### config.mk
export PLATFORM = ihp-sg13g2
export DESIGN_NAME = dmux_stream_n
export DESIGN_NICKNAME = d
export VERILOG_FILES = /design/src/rtl/dmux_stream_n.sv
export SDC_FILE = /design/constraint.sdc
export NUM_CORES = 1
export LEC_CHECK = 0
export BUFFER_PORTS_ARGS = -buffer_cell sg13g2_buf_2
export CELL_PAD_IN_SITES_DETAIL_PLACEMENT = 1
export CELL_PAD_IN_SITES_GLOBAL_PLACEMENT = 2
export CORE_MARGIN = 20
export CORE_UTILIZATION = 34
export CTS_CLUSTER_SIZE = 8
export DETAILED_ROUTE_END_ITERATION = 7
export PLACE_DENSITY = 0.81
export SYNTH_ARGS = -nofsm -noshare
export SYNTH_HDL_FRONTEND = slang
export SYNTH_SLANG_ARGS = --single-unit
### constraint.sdc
create_clock -name clk -period 1.1 [get_ports clk]
set_clock_uncertainty 0.1 [all_clocks]
set_input_delay 0 -clock clk [delete_from_list [all_inputs] [get_ports clk]]
set_output_delay 0 -clock clk [all_outputs]
set_load 0.005 [all_outputs]
### src/rtl/dmux_stream_n.sv
// -----------------------------------------------------------------------------
// dmux_stream_n
//
// Registered 1-to-NCH stream demultiplexer. A single producer offers a word
// together with a destination select; the word is written into a one-entry
// buffer belonging to that channel, and each channel presents its buffer to
// an independent consumer through its own valid/ready handshake.
//
// A buffer that is draining in the current cycle can be refilled on the same
// edge, so a channel whose consumer is always ready sustains one word per
// cycle with no bubble. Words addressed to a nonexistent channel
// (in_sel >= NCH) are accepted and discarded. Such words set a sticky error
// flag and are counted by a saturating 8-bit counter.
//
// Parameters
//   WIDTH     : data width in bits (>= 1)
//   NCH       : number of output channels (2..16)
//   SELW      : select width, 2**SELW >= NCH
//   ZERO_IDLE : 1 -> a channel's data reads 0 while its valid is low
//               0 -> a channel's data holds its last buffered word
//
// Ports
//   clk        : rising-edge clock
//   rst_n      : asynchronous active-low reset
//   in_valid   : producer has a word
//   in_ready   : word is accepted this cycle (in_valid & in_ready)
//   in_data    : input word
//   in_sel     : destination channel, sampled with in_data
//   out_valid  : bit k -> channel k buffer holds a word
//   out_ready  : bit k -> consumer k takes the word
//   out_data   : channel k at [k*WIDTH +: WIDTH]
//   sel_err    : sticky, a word with an out-of-range select was accepted
//   drop_cnt   : saturating count of discarded words
// -----------------------------------------------------------------------------
module dmux_stream_n #(
    parameter int WIDTH     = 8,
    parameter int NCH       = 4,
    parameter int SELW      = 2,
    parameter bit ZERO_IDLE = 1'b1
) (
    input  logic                   clk,
    input  logic                   rst_n,
    input  logic                   in_valid,
    output logic                   in_ready,
    input  logic [WIDTH-1:0]       in_data,
    input  logic [SELW-1:0]        in_sel,
    output logic [NCH-1:0]         out_valid,
    input  logic [NCH-1:0]         out_ready,
    output logic [NCH*WIDTH-1:0]   out_data,
    output logic                   sel_err,
    output logic [7:0]             drop_cnt
);

    // NCH widened by one bit so the range test cannot overflow when
    // 2**SELW == NCH (in which case every select is in range).
    localparam logic [SELW:0] NCH_W = (SELW+1)'(NCH);

    logic [NCH-1:0]   vld_reg;
    logic [NCH-1:0]   vld_next;
    logic [WIDTH-1:0] data_reg  [NCH];
    logic [WIDTH-1:0] data_next [NCH];
    logic             sel_err_reg;
    logic             sel_err_next;
    logic [7:0]       drop_cnt_reg;
    logic [7:0]       drop_cnt_next;

    logic [NCH-1:0]   sel_hit;   // one-hot decode of in_sel over real channels
    logic [NCH-1:0]   ch_open;   // channel can take a word this cycle
    logic [NCH-1:0]   ch_wr;     // channel is written on the next edge
    logic             sel_ok;
    logic             accept;
    logic             bad_accept;

    assign sel_ok = ({1'b0, in_sel} < NCH_W);

    // The decode is used instead of indexing by in_sel so that an
    // out-of-range select never addresses a nonexistent channel.
    // in_ready depends on in_sel and out_ready only (one mux level).
    assign in_ready   = sel_ok ? |(sel_hit & ch_open) : 1'b1;
    assign accept     = in_valid & in_ready;
    assign bad_accept = accept & ~sel_ok;

    genvar gi;
    generate
        for (gi = 0; gi < NCH; gi++) begin : g_ch
            assign sel_hit[gi] = (in_sel == SELW'(gi));
            // Empty, or draining on this edge: either way the slot is free.
            assign ch_open[gi] = ~vld_reg[gi] | out_ready[gi];
            assign ch_wr[gi]   = accept & sel_hit[gi];

            // A refill wins over a drain, so a drain+refill keeps valid high.
            assign vld_next[gi]  = ch_wr[gi] | (vld_reg[gi] & ~out_ready[gi]);
            assign data_next[gi] = ch_wr[gi] ? in_data : data_reg[gi];

            if (ZERO_IDLE) begin : g_zero
                assign out_data[gi*WIDTH +: WIDTH] = vld_reg[gi] ? data_reg[gi] : '0;
            end else begin : g_hold
                assign out_data[gi*WIDTH +: WIDTH] = data_reg[gi];
            end
        end
    endgenerate

    assign sel_err_next  = sel_err_reg | bad_accept;
    assign drop_cnt_next = (bad_accept && (drop_cnt_reg != 8'hFF))
                           ? drop_cnt_reg + 8'd1 : drop_cnt_reg;

    always_ff @(posedge clk or negedge rst_n) begin
        if (!rst_n) begin
            vld_reg      <= '0;
            sel_err_reg  <= 1'b0;
            drop_cnt_reg <= 8'd0;
            for (int k = 0; k < NCH; k++) begin
                data_reg[k] <= '0;
            end
        end else begin
            vld_reg      <= vld_next;
            sel_err_reg  <= sel_err_next;
            drop_cnt_reg <= drop_cnt_next;
            for (int k = 0; k < NCH; k++) begin
                data_reg[k] <= data_next[k];
            end
        end
    end

    assign out_valid = vld_reg;
    assign sel_err   = sel_err_reg;
    assign drop_cnt  = drop_cnt_reg;

endmodule

# After elaboration in Yosys (flattened, before gate mapping)
# Cells that the tools add are included.
dict set report classes {
  eq_ne 3
  muxes 4
  n_bitwise 26
  reduce_logical 2
}
# op n
set ops {}
lappend ops {{$mux W8} 4}
lappend ops {{$and A1 B1 Y1} 9}
lappend ops {{$not A1 Y1} 8}
lappend ops {{$or A1 B1 Y1} 8}
lappend ops {{$and A4 B4 Y4} 1}
lappend ops {{$eq A2 B2 Y1 const B} 2}
lappend ops {{$reduce_or A4 Y1} 1}
lappend ops {{$eq A2 B1 Y1 const B} 1}
lappend ops {{$logic_not A2 Y1} 1}
dict set report word_totals {
  regBits 36
  input_bits 17
  out_inout_bits 46
}

# Depth between registers and ports, before layout
dict set report logic_depth {
  depth_word 7
  ltp_mapped 4
  ltp_nobuf 3
}

# Worst setup path before layout
# Ideal clock, no wire load.
dict set report synth_path {
  path_kind {reg2reg}
  startpoint {register vld_reg[3] (netlist: out_valid[3])}
  endpoint {register data_reg[6] (netlist bit)}
  arrival_time_ps 713
  required_time_ps 878
  setup_slack_ps 166
  stages_incl_launch_ff 5
  n_path_buf 1
  synth_period_minus_slack_ps 934
  path_cell_list {dfrbpq_1 nand2b_1 and4_1 buf_8 mux2_1}
}
dict set report synth_between {
  elab_chain_cells 6
}
# item line
set synth_rtl {}
lappend synth_rtl {{start, declared} 58} ;# logic [NCH-1:0] vld_reg;
lappend synth_rtl {{start signal, assigned} 116} ;# vld_reg <= vld_next;
lappend synth_rtl {{$not A1 Y1} 88} ;# assign ch_open[gi] = ~vld_reg[gi] | out_ready[gi];
lappend synth_rtl {{$or A1 B1 Y1} 88}
lappend synth_rtl {{$and A4 B4 Y4} 79} ;# assign in_ready = sel_ok ? |(sel_hit & ch_open) : 1'b1;
lappend synth_rtl {{$reduce_or A4 Y1} 79}
lappend synth_rtl {{$and A1 B1 Y1} 80} ;# assign accept = in_valid & in_ready;
lappend synth_rtl {{$and A1 B1 Y1} 89} ;# assign ch_wr[gi] = accept & sel_hit[gi];
lappend synth_rtl {{end signal, assigned by index} 120} ;# data_reg[k] <= data_next[k];
lappend synth_rtl {{end, declared} 60} ;# logic [WIDTH-1:0] data_reg [NCH];
# No other way between the ends.
# A chain may end at the register's enable or synchronous reset.

# Worst setup path after layout
dict set report layout_path {
  startpoint {input out_ready[0]}
  endpoint {register vld_reg[0] (netlist: out_valid[0])}
}
dict set report layout_between {
  elab_chain_cells 6
  word_cells_on_any_way 8
  cone_classes {7 x bitwise; 1 x reduce/logical}
}
# item line
set layout_rtl {}
lappend layout_rtl {{start, declared} 48} ;# input logic [NCH-1:0] out_ready,
lappend layout_rtl {{$or A1 B1 Y1} 88}
lappend layout_rtl {{$and A4 B4 Y4} 79}
lappend layout_rtl {{$reduce_or A4 Y1} 79}
lappend layout_rtl {{$and A1 B1 Y1} 80}
lappend layout_rtl {{$and A1 B1 Y1} 89}
lappend layout_rtl {{$or A1 B1 Y1 *} 92} ;# assign vld_next[gi] = ch_wr[gi] | (vld_reg[gi] & ~out_ready[gi]);
lappend layout_rtl {{net vld_next[0]} 59} ;# logic [NCH-1:0] vld_next;
# The timed path passes the listed nets; every way through them passes the cells marked *.

==> reports/results.md <==
| Quantity | Value |
| --- | --- |
| Portion of total power attributed to the clock network | 19.2% |
| Most frequent cell after synthesis | sg13g2_dfrbpq_1 |
| Netlist cell types | 16 |
| Max Cap Viol | 0 |
| Final Setup Violations | 0 |
| Status | completed |
| Routed vias/inst | 5.55 |
| Total die area | 0.0180 mm^2 |
| Origin of the worst min-delay path | in_valid |
| Number of warnings reported in the yosys synthesis log | 1 |
| Share of the yosys chip area belonging to registers | 58.6% |
| RSZ-0062 raised after global routing | false |
| Critical path fanouts, max | 4 |
| Placed Instance Area | 0.00347 mm^2 |
| Xor/xnor cell area share of the yosys netlist | 0% |
| Sink count of the clock tree | 36 |
| Number of flip-flops under the largest register name | 32 |
| Pins over their fanout limit | 0 |
| Number of buffers created by CTS | 9 |
| Root Driver | sg13g2_buf_4 |
| Switching share of total power | 17.0% |
| Max Transition Viols Final | 0 |
| Mux share of post-synthesis cell area | 20.6% |
| Count of boundary I/O pins | 63 |
| Most used standard cells in the synthesized netlist | sg13g2_dfrbpq_1 (36), sg13g2_and2_1 (32), sg13g2_mux2_1 (32), sg13g2_buf_1 (9) |
| Summed instance area of the synthesized netlist | 0.00301 mm^2 |
| IR Drop Worst-Case VDD | 4.30 mV |
| Sequential Power Share | 67.4% |
| Leakage power total | 293 nW |
| Clock buffer depth | 2 |
| Y dimension of the die | 134 um |
| Reg2Reg Capture Point | out_valid[0] |
| Number of hold violations in the final report | 0 |
| H-tree depth reported by CTS | 3 |
| Count of unresolved DRC violations after routing | 0 |
| Number of well-tap cells placed | 0 |
| Required time of the critical path | 1100 ps |
| Fraction of the mapped netlist area in compound gates | 0.603% |
| Average cell area after synthesis | 22.8 um^2 |
| Tightest Pin Transition | 241 ps |
| Simple-gate area share of the yosys netlist | 14.5% |
| Gr usage total | 5.37% |
| Design area | 0.00390 mm^2 |
| Combinational family with the most area after synthesis | multiplexers |
| Kind of start point of the critical path | primary input |
| Remaining global-route overflow | 0 |
| Main synth FF type | sg13g2_dfrbpq_1 |
| Comb pwr share | 13.4% |
| Buffers on Ports | 53 |
| Count of buffers added by post-CTS timing repair for setup | 0 |
| Antenna Cells | 0 |
| Internal reg-to-reg setup slack | 60 ps |
| Final HPWL DP | 5360 um |
| Share of final-layout standard cells stronger than drive strength 1 | 29.9% |
| Largest net degree at the start of global routing | 9 |
| Cells after Synth | 132 |
| Achievable frequency | 939 MHz |
| Clock transition at the registers of the reported paths | 40 ps |
| Via count of the first global-routing pass | 1403 |
| Remaining antenna violation count after routing | 0 |
| Final-layout setup total negative slack | 0 ps |
| Ratio of final minimum period to clock period | 96.8% |
| Class of the tightest hold or removal check | in -> reg |
| Cell depth of the worst min-delay path | 3 |
| Arrival @ worst endpoint | 1070 ps |
| Switching power summed over all nets | 0.544 mW |
| Wire length per cell | 30.8 um |
| Count of cells along the worst register-to-register path | 4 |
| Initial antenna violation count | 0 |
| Wire length of the first global-routing pass | 10200 um |
| Standard-cell rows | 24 |
| CTS tree | done |
| Total power consumption of the routed design | 3.20 mW |
| Startpoint of the worst-slack reg-to-reg timing path | out_valid[0] |
| Area overhead of the layout relative to synthesis | 29.5% |
| Die extent in x | 134 um |
| Sort of element at the end of the critical path | flop |
| Later-pin clock latency in the skew report | 220 ps |
| Synth top area cells | sg13g2_dfrbpq_1 (59%), sg13g2_mux2_1 (19%), sg13g2_and2_1 (9.6%) |
| Initial Util | 35.4% |
| Post-detailed-routing wire length | 6810 um |
| Flop and latch count out of synthesis | 36 |
| Total via count after detailed routing | 1226 |
| Final Net Count | 236 |
| Count of TritonRoute iterations in the first routing pass | 4 |
| PD cells | 820 mW/mm^2 |
| Path type of the worst setup path | in -> reg |
| Biggest area consumer among synthesized cells | sg13g2_dfrbpq_1 |
| Number of fillers in the final layout | 572 |
| Endpoint of the worst hold path | data_reg[18] |
| Drt initial violations | 51 |
| Final min period | 1060 ps |
| Area share of the largest cell type after synthesis | 58.6% |
| Rel. slew slack | 90.4% |
| RD Place Congestion | 0.528 |
| Internal portion of total power | 2.65 mW |
| Placeable Area | 0.00849 mm^2 |
==> kinds of logic after synthesis <==
group / Yosys count
other: 1
buffers and inverters: 14
AO/OA/AOI/OAI: 2
AND/OR/NAND/NOR: 46
multiplexers: 33
flip-flops: 36
==> metrics by stage <==
| stage | hold WS (ps) | setup slack (ps) | utilization [%] | cells |
|---|---|---|---|---|
| after floorplan | -22.1 | 166 | - | 140 |
| after global routing | 105 | 20.1 | 45.9 | 221 |
| after global placement | 108 | 89.1 | 40.9 | 191 |
| after detailed placement | 111 | 41.5 | 40.9 | 191 |
| final | 100 | 35.3 | 45.9 | 221 |
| after CTS | 149 | 30.5 | 45.9 | 221 |
==> final cells by class <==
class	instances	area [um^2]	area share, %
Sequential cell	36	1760	45.2
Inverter	1	5.44	0.140
Clock buffer	9	131	3.35
Timing Repair Buffer	81	836	21.5
Multi-Input combinational cell	81	1080	27.6
Tie cell	9	65.3	1.68
Clock inverter	4	21.8	0.558
==> power by group through the flow <==
stage,clock network [mW],registers (mW),logic [mW]
2_1_floorplan,0,2.15,0.229
3_3_place_gp,0,2.17,0.378
3_5_place_dp,0,2.18,0.394
4_1_cts,0.626,2.16,0.435
5_1_grt,0.682,2.18,0.470
6_report,0.614,2.16,0.427
==> cell usage in the layout (no fill, tap or decap), types with 2 or more instances in the layout <==
cell	instances
sg13g2_buf_2	53
sg13g2_dfrbpq_1	36
sg13g2_and2_1	32
sg13g2_mux2_1	32
sg13g2_dlygate4sd3_1	16
sg13g2_buf_1	11
sg13g2_tielo	9
sg13g2_buf_4	9
sg13g2_inv_1	5
sg13g2_nand2_1	4
sg13g2_nand2b_1	3
sg13g2_o21ai_1	2
==> how the worst max path moves through the flow <==
stage	start	end	slack, ps	cells past startpoint
after floorplan	out_valid[3]	data_reg[6]	170	4
after global placement	out_valid[1]	data_reg[23]	90	3
after detailed placement	out_valid[2]	data_reg[8]	40	3
after CTS	out_valid[2]	data_reg[8]	30	3
after global routing	out_valid[0]	out_valid[0]	20	4
final	out_ready[0]	out_valid[0]	40	6
==> per-layer routing <==
metal	wire (um)	part of all wire, %	vias up	global-route usage [%]
Metal5	0	0	-	0
Metal4	56	0.82	0	0
Metal3	3180	47	12	8.66
Metal2	3570	52	580	13.4
Metal1	-	-	634	-
==> worst max-delay path: stages <==
cell                  delay [ps]
sg13g2_dlygate4sd3_1         360
sg13g2_buf_2                  70
sg13g2_nand2b_2              130
sg13g2_nand3_1                70
sg13g2_nand2_1                60
sg13g2_dlygate4sd3_1         380
==> repair_timing <==
action	CTS	global route
setup endpoints to repair	0	15
hold endpoints to repair	37	0
hold buffers	17	0
gates resized for setup	0	3
(Power assumes the default switching activity.)
